File: src/rtl/rvfi_cmp_pkg.sv
// Shared types for the RVFI-vs-reference-model comparator: FSM states,
// the retirement record carried through the FIFO, and mismatch bit indices.
package rvfi_cmp_pkg;

  localparam int unsigned XLEN    = 32;
  localparam int unsigned NFIELDS = 6;

  localparam int unsigned MISM_PC       = 0;
  localparam int unsigned MISM_INSN     = 1;
  localparam int unsigned MISM_RD_ADDR  = 2;
  localparam int unsigned MISM_RD_WDATA = 3;
  localparam int unsigned MISM_TRAP     = 4;
  localparam int unsigned MISM_ORDER    = 5;

  typedef enum logic [2:0] {
    IDLE,
    REQ,
    WAIT,
    CMP,
    HALT
  } rvfi_cmp_state_e;

  typedef struct packed {
    logic [63:0]     order;
    logic [XLEN-1:0] pc;
    logic [31:0]     insn;
    logic [4:0]      rd_addr;
    logic [XLEN-1:0] rd_wdata;
    logic            trap;
  } rvfi_cmp_entry_t;

  // The model record carries the expected order, so the order-gap check is a plain field compare.
  function automatic logic [NFIELDS-1:0] cmp_fields(input rvfi_cmp_entry_t core,
                                                    input rvfi_cmp_entry_t model);
    logic [NFIELDS-1:0] f;
    f = '0;
    f[MISM_PC]    = (core.pc != model.pc);
    f[MISM_TRAP]  = (core.trap != model.trap);
    f[MISM_ORDER] = (core.order != model.order);
    if (!(core.trap && model.trap)) begin
      f[MISM_INSN]     = (core.insn != model.insn);
      f[MISM_RD_ADDR]  = (core.rd_addr != model.rd_addr);
      f[MISM_RD_WDATA] = (core.rd_addr != 5'd0) && (core.rd_wdata != model.rd_wdata);
    end
    return f;
  endfunction

endpackage

File: src/rtl/rvfi_cmp_fifo.sv
// Synchronous FIFO of retirement records; the caller guarantees push only when
// there is room (or a pop happens in the same cycle) and pop only when non-empty.
module rvfi_cmp_fifo
  import rvfi_cmp_pkg::*;
#(
  parameter int unsigned DEPTH = 8
) (
  input  logic            clk_i,
  input  logic            rst_i,
  input  logic            push,
  input  logic            pop,
  input  rvfi_cmp_entry_t wr_entry,
  output rvfi_cmp_entry_t head_c,
  output logic            full_c,
  output logic            empty_c
);

  localparam int unsigned AW = (DEPTH > 1) ? $clog2(DEPTH) : 1;

  rvfi_cmp_entry_t mem [DEPTH];
  logic [AW-1:0]   wr_ptr;
  logic [AW-1:0]   rd_ptr;
  logic [AW:0]     count;

  assign head_c  = mem[rd_ptr];
  assign full_c  = (count == (AW+1)'(DEPTH));
  assign empty_c = (count == '0);

  // Pointers wrap naturally because DEPTH is a power of two.
  always_ff @(posedge clk_i) begin
    if (rst_i) begin
      wr_ptr <= '0;
      rd_ptr <= '0;
      count  <= '0;
    end else begin
      if (push) wr_ptr <= wr_ptr + AW'(1);
      if (pop)  rd_ptr <= rd_ptr + AW'(1);
      case ({push, pop})
        2'b10:   count <= count + (AW+1)'(1);
        2'b01:   count <= count - (AW+1)'(1);
        default: count <= count;
      endcase
    end
  end

  always_ff @(posedge clk_i) begin
    if (push) mem[wr_ptr] <= wr_entry;
  end

endmodule

File: src/rtl/rvfi_ref_compare.sv
// Buffers core retirements, steps the reference model once per entry and
// compares the two records, reporting first mismatch, sticky flags and a count.
module rvfi_ref_compare
  import rvfi_cmp_pkg::*;
#(
  parameter int unsigned DEPTH        = 8,
  parameter int unsigned TIMEOUT      = 1024,
  parameter bit          STOP_ON_MISM = 1'b1
) (
  input  logic               clk_i,
  input  logic               rst_i,
  input  logic               core_valid_i,
  input  logic [63:0]        core_order_i,
  input  logic [XLEN-1:0]    core_pc_i,
  input  logic [31:0]        core_insn_i,
  input  logic [4:0]         core_rd_addr_i,
  input  logic [XLEN-1:0]    core_rd_wdata_i,
  input  logic               core_trap_i,
  output logic               ref_req_o,
  input  logic               ref_valid_i,
  input  logic [XLEN-1:0]    ref_pc_i,
  input  logic [31:0]        ref_insn_i,
  input  logic [4:0]         ref_rd_addr_i,
  input  logic [XLEN-1:0]    ref_rd_wdata_i,
  input  logic               ref_trap_i,
  output logic               mismatch_o,
  output logic [NFIELDS-1:0] mism_fields_o,
  output logic [63:0]        mism_order_o,
  output logic [31:0]        compared_cnt_o,
  output logic               overflow_o,
  output logic               timeout_o,
  output logic               halted_o
);

  localparam int unsigned CW = (TIMEOUT > 1) ? $clog2(TIMEOUT) : 1;

  rvfi_cmp_state_e    state;
  logic [CW-1:0]      wait_cnt;
  rvfi_cmp_entry_t    core_entry_c;
  rvfi_cmp_entry_t    head_c;
  rvfi_cmp_entry_t    cap;
  logic [63:0]        prev_order;
  logic               prev_valid;
  logic               push_c;
  logic               pop_c;
  logic               full_c;
  logic               empty_c;
  logic [NFIELDS-1:0] fields_c;

  always_comb begin
    core_entry_c.order    = core_order_i;
    core_entry_c.pc       = core_pc_i;
    core_entry_c.insn     = core_insn_i;
    core_entry_c.rd_addr  = core_rd_addr_i;
    core_entry_c.rd_wdata = core_rd_wdata_i;
    core_entry_c.trap     = core_trap_i;
  end

  assign pop_c    = (state == CMP);
  assign push_c   = core_valid_i && (!full_c || pop_c);
  assign fields_c = cmp_fields(head_c, cap);

  rvfi_cmp_fifo #(
    .DEPTH (DEPTH)
  ) u_fifo (
    .clk_i    (clk_i),
    .rst_i    (rst_i),
    .push     (push_c),
    .pop      (pop_c),
    .wr_entry (core_entry_c),
    .head_c   (head_c),
    .full_c   (full_c),
    .empty_c  (empty_c)
  );

  // Step/compare FSM with all reporting registers.
  always_ff @(posedge clk_i) begin
    if (rst_i) begin
      state          <= IDLE;
      wait_cnt       <= '0;
      cap            <= '0;
      prev_order     <= '0;
      prev_valid     <= 1'b0;
      ref_req_o      <= 1'b0;
      mismatch_o     <= 1'b0;
      mism_fields_o  <= '0;
      mism_order_o   <= '0;
      compared_cnt_o <= '0;
      overflow_o     <= 1'b0;
      timeout_o      <= 1'b0;
      halted_o       <= 1'b0;
    end else begin
      ref_req_o <= 1'b0;
      if (core_valid_i && !push_c) overflow_o <= 1'b1;

      case (state)
        IDLE: begin
          if (!empty_c) begin
            state     <= REQ;
            ref_req_o <= 1'b1;
          end
        end
        REQ: begin
          state    <= WAIT;
          wait_cnt <= '0;
        end
        WAIT: begin
          if (ref_valid_i) begin
            // Expected order is stored in the capture so the first compare is exempt.
            cap.order    <= prev_valid ? (prev_order + 64'd1) : head_c.order;
            cap.pc       <= ref_pc_i;
            cap.insn     <= ref_insn_i;
            cap.rd_addr  <= ref_rd_addr_i;
            cap.rd_wdata <= ref_rd_wdata_i;
            cap.trap     <= ref_trap_i;
            state        <= CMP;
          end else if (wait_cnt == CW'(TIMEOUT - 1)) begin
            timeout_o <= 1'b1;
            halted_o  <= 1'b1;
            state     <= HALT;
          end else begin
            wait_cnt <= wait_cnt + CW'(1);
          end
        end
        CMP: begin
          if (compared_cnt_o != 32'hFFFF_FFFF) compared_cnt_o <= compared_cnt_o + 32'd1;
          prev_order <= head_c.order;
          prev_valid <= 1'b1;
          if (|fields_c) begin
            mismatch_o <= 1'b1;
            if (!mismatch_o) begin
              mism_fields_o <= fields_c;
              mism_order_o  <= head_c.order;
            end
          end
          if ((|fields_c) && STOP_ON_MISM) begin
            state    <= HALT;
            halted_o <= 1'b1;
          end else begin
            state <= IDLE;
          end
        end
        HALT: state <= HALT;
        default: state <= IDLE;
      endcase
    end
  end

endmodule

File: config.mk
export PLATFORM = asap7
export DESIGN_NAME = rvfi_ref_compare
export DESIGN_NICKNAME = d
export VERILOG_FILES = /design/src/rtl/rvfi_cmp_pkg.sv /design/src/rtl/rvfi_cmp_fifo.sv /design/src/rtl/rvfi_ref_compare.sv
export SDC_FILE = /design/constraint.sdc
export NUM_CORES = 2
export LEC_CHECK = 0
export BUFFER_PORTS_ARGS = -buffer_cell BUFx2_ASAP7_75t_R
export CORE_MARGIN = 3
export CORE_UTILIZATION = 36
export CORNER = BC
export CTS_BUF_LIST = BUFx16f_ASAP7_75t_R
export DETAILED_ROUTE_END_ITERATION = 6
export GPL_TIMING_DRIVEN = 0
export MAX_ROUTING_LAYER = M5
export SLEW_MARGIN = 0
export SYNTH_ARGS = -nofsm -noshare
export SYNTH_HDL_FRONTEND = slang
export SYNTH_HIERARCHICAL = 1
export SYNTH_MINIMUM_KEEP_SIZE = 0
export SYNTH_SLANG_ARGS = --single-unit
File: constraint.sdc
# times in ps, capacitances in fF
create_clock -name clk_i -period 431 [get_ports clk_i]
set_input_delay 43.1 -clock clk_i [delete_from_list [all_inputs] [get_ports clk_i]]
set_output_delay 43.1 -clock clk_i [all_outputs]
set_load 1 [all_outputs]
# Word-level counts from Yosys, hierarchy flattened
# Memories as Yosys holds them, arrays and structs flattened. A register that Yosys moved wholly into a read port is not among the register bits.
# Index checks and enable logic that the tools add are counted.
# word_totals
output_inout_bits	107
latchBits	0
n_memories	1
romBits	0
word_cells	96
regBits	361
ram_bits	1328
# classes
add_sub_neg	7
mux	20
order_cmp	0
div	0
mul	0
reduce_logical	23
bitwise	3
n_eq_ne	21
n_shift	0
# memory_table
memory	depth	width	rd	rd_clocked_by_memory_dff	write_ports	line_no	rtl
u_fifo.mem	8	166	1	1	1	rvfi_cmp_fifo.sv:20	rvfi_cmp_entry_t mem [DEPTH];
# op_table
op	n
$ne 32x32->1	3
$add 64x1->64 const B	1
$mux 64	1
$ne 64x64->1	1
$add 32x1->32 const B	1
$ne 32x32->1 const B	1
$mux 3	7
$mux 10	2
$pmux 10 s2	1
$pmux 3 s5	1
$add 10x1->10 const B	1
$eq 10x10->1 const B	1
$reduce_and 3->1	3
$ne 2x2->1 const B	4
$pmux 4 s2	1
$reduce_and 2->1	4
$add 3x1->3 const B	2
$eq 3x2->1 const B	2
$mux 1	6
$reduce_bool 2->1	3
$reduce_or 6->1	1
$ne 5x5->1	1
$reduce_bool 5->1	1
$add 4x1->4 const B	1
18 further kinds	24

# Longest topological paths before layout
# depth
depth_word	6
ltp_mapped	18
ltp_nobuf	12

# By module
# Netlist, hierarchy kept.
# by_module_without_submodules
mod	cells_each	instances	area_each_um2
rvfi_cmp_fifo	6972	1	886.187
rvfi_ref_compare	1884	1	258.868

# Worst setup path after synthesis
# OpenSTA, ideal clock, no wires.
# synth_path
path_type	reg-to-reg
start	register with a tool-made name
end	register mism_order_o[42]
t_arrival_ps	397.4
synth_period_minus_slack_ps	407.5
path_stages_with_launch	19
setup_slack_ps	23.5
n_path_buf	6
required_time_ps	420.9
setup_time_ps	10.1
cell_sequence	DFFHQNx1 -> BUFx6f -> INVx3 -> BUFx3 -> BUFx2 -> BUFx3 -> OAI21x1 -> AO21x1 -> OA21x2 -> XNOR2x2 -> OR4x1 -> OR5x1 -> OR4x1 -> AOI22x1 -> AO211x2 -> BUFx2 -> BUFx3 -> NAND2x1 -> OA211x2
# synth_lines
element	line_no	rtl
to (signal assigned)	rvfi_ref_compare.sv:133	mism_order_o <= head_c.order;
to (decl)	rvfi_ref_compare.sv:28	output logic [63:0] mism_order_o,

==> impl_metrics.toml <==
[outcome]
status = "finished with violations"
violations = "setup timing"

[yosys]
synth.top_cell.area_share = 0.431
synth_warnings = 33
postSynthAreaPerCell_um2 = 0.129
ys.flop_type = "DFFHQNx1"
synth_area_um2 = 1150
yosys.area.top_type = "DFFHQNx1"
synth.area.top_cells = "DFFHQNx1 43%, AO21x1 12%, NOR2x1 9.0%"
synth_fp_nets = 9129
synthArstFlopShare = 0
ys_seq_area_frac = 0.431
ys_ff_latch = 1692
yosysUniqueCellTypes = 43
synth_cells = 8856

[global_route]
grt_max_degree = 27
grtUsageTotal = 0.133
grt_pass1_wl_um = 49100
overflow = 0
first_global_vias = 77400

[setup_path]
r2r-end = "mism_order_o[63]"
worstPathRequired_ps = 503
path_max_fanout = 10
reg2regPathDepth = 20
worstPathCellList = "BUFx3 -> BUFx12f -> BUFx4f -> BUFx3 -> BUFx6f -> NAND2x1 -> OA211x2 -> OR3x1 -> OA21x2 -> XNOR2x2 -> OR4x1 -> OR5x1 -> NOR2x1 -> AND5x2 -> AO211x2 -> BUFx6f -> BUFx12f -> BUFx12f -> NAND2x1 -> OA211x2"
worstSetupStartpointType = "register"
crit_path_end_kind = "register"
crit_arrival_ps = 551
timing_worst_setup_path_type = "register to register"
crit_top_cell = "BUFx12f"
rrSetupSlack_ps = -48
critPathSlowestCell = "DFFHQNx1"
critPathMaxStageDelay_ps = 37

[placement]
io_buffers = 378
place_inst = 9857
pre_cts_slack_ps = -98.8
place_area_um2 = 1190
dpl.hpwl_um = 25400
place_congestion = 0.664

[detailed_routing]
dr_wl_m3_um = 16500
wl_per_cell_um = 3.08
drtPass1Iterations = 7
vias = 86700
detail-route-antenna-nets = 0
via_per_inst = 7.70
dr_wl_m4_um = 3300
drc = 0
routed_wl_um = 34600
drt_first_iter_violations = 2091
drt-m2-wl_um = 14000

[floorplan]
die_w_um = 62.4
core_um2 = 3150
start_util = 0.364
dieArea_um2 = 3890
num_io_pins = 379
die_h_um = 62.4
rows = 207

[hold_path]
hold_start = "core_order_i[8]"
whs_path_depth = 4
min_to = "u_fifo/mem[6][110]"
hp-class = "input pin to register"

[clocking]
path_clk_slew_ps = 16
clk_latency_ps = 88
clock-sinks = 1692
h-tree-depth = 3
cts_buffers = 90
root_buffer = "BUFx16f"
cts_tree = "built"
clockBufferDepth = 3

[power_and_ir_drop]
ir_drop_mv = 6.05
power_mw = 18.2
power_density_nw_per_um2 = 13700
leakage_nw = 910

[timing]
drv_slew = 0
hold_viol_final = 0
fin_ws_ps = -48.1
fin_skew_ps = 17.8
fin_crit_ps = 479
setup_viol = 71
slew_headroom = 0.632
fin_tns_setup_ps = -2812
fmax_mhz = 2090
hold_ws_ps = 19.0
tightest_slew_ps = 118
rsz0062_at_grt = "yes"
period_share = 1.11

[job]
maxCapViolCount = 0

[final_layout]
fin_area_um2 = 1330
utilization = 0.423
final_cell_mix = "2019 x BUFx2, 1692 x DFFHQNx1, 1570 x AO21x1"
layoutNonFillerInstCount = 11300
synthToLayoutAreaGrowth_pct = 16.2
drive_above_1_share = 0.369
final_nets = 10800
n_antenna_cell = 0
final_common_cell = "BUFx2"
cell families (layout without fill, tap and decap cells):
| kind of cell | count (synthesis) | in the layout | synth area share |
|---|---|---|---|
| and+or+nand+nor | 2761 | 2761 | 0.215 |
| DFF | 1692 | 1692 | 0.431 |
| buffers and inverters | 1389 | 3174 | 0.0791 |
| AOI/OAI and AO/OA | 2798 | 2798 | 0.245 |
| adders and majority gates | 1 | 1 | 0.000178 |
| xor gates and xnor gates | 215 | 215 | 0.0302 |
routing by layer:
metal  share of wire  GRT usage  vias to the layer above
M1                 -          -                    33200
M2              0.40      0.245                    48100
M3              0.48      0.206                     4974
M4             0.095     0.0249                      498
M5             0.026     0.0183                        0
M6                 0          -                        0
M7                 0          -                        -
where the power goes:
| part | leakage (nW) | total (mW) | switching [mW] | internal, mW |
|---|---|---|---|---|
| Sequential | 253 | 8.97 | 0.960 | 8.01 |
| Combinational | 619 | 4.70 | 1.90 | 2.80 |
| Clock | 37.4 | 4.55 | 2.27 | 2.28 |
flip-flops by register name (all words and copies together) (netlist names), 4 cells and up, named ones only:
register	cells
u_fifo/mem	1328
cap	166
mism_order_o	64
prev_order	64
compared_cnt_o	32
wait_cnt	10
mism_fields_o	6
u_fifo/count	4
worst max path at each step:
stage / start / to / slack [ps] / cells past startpoint
2_1_floorplan: register / mism_order_o[42] / 23 / 18
3_3_place_gp: register / mism_order_o[54] / -101 / 17
3_5_place_dp: register / mism_order_o[54] / -99 / 17
4_1_cts: register / mism_order_o[39] / -44 / 18
5_1_grt: register / mism_order_o[15] / -63 / 19
6_report: register / mism_order_o[63] / -48 / 20
final cells by class:
class	count	area (µm²)
clock buffer	104	33.4
multi-input combinational	5775	561
buffer	719	67.9
inverter	669	29.4
clock inverter	59	5.58
sequential	1692	493
tap	623	18.2
fill	15400	1820
timing repair buffer	1623	121
cell usage after synthesis (all sizes together), types with 2 or more instances:
library cell / count
AND2: 32
AND3: 33
AND4: 198
AND5: 4
AO21: 1570
AO221: 6
AOI21: 25
AOI211: 25
AOI22: 2
BUF: 720
DFFHQN: 1692
INV: 669
NAND2: 794
NAND3: 2
NOR2: 1183
NOR3: 3
OA21: 183
OA211: 792
OAI21: 187
OAI22: 2
OR2: 192
OR3: 248
OR4: 52
OR5: 20
XNOR2: 124
XOR2: 91
repair_timing:
item	CTS	global route
setup buffers	28	17
endpoints found under the hold margin	1446	0
pin swaps	18	3
hold buffers	1185	0
cloned	7	8
resized for setup	201	44
setup endpoints to repair	73	87
worst max-delay path: cells and delay by family (launching register included):
kind,cells,cell delay [ps]
simple gates,7,139
buf+inv,8,139
compound gates,4,105
flops,1,37
xor+xnor,1,23
Note: power is estimated with default switching activity, not from simulation.
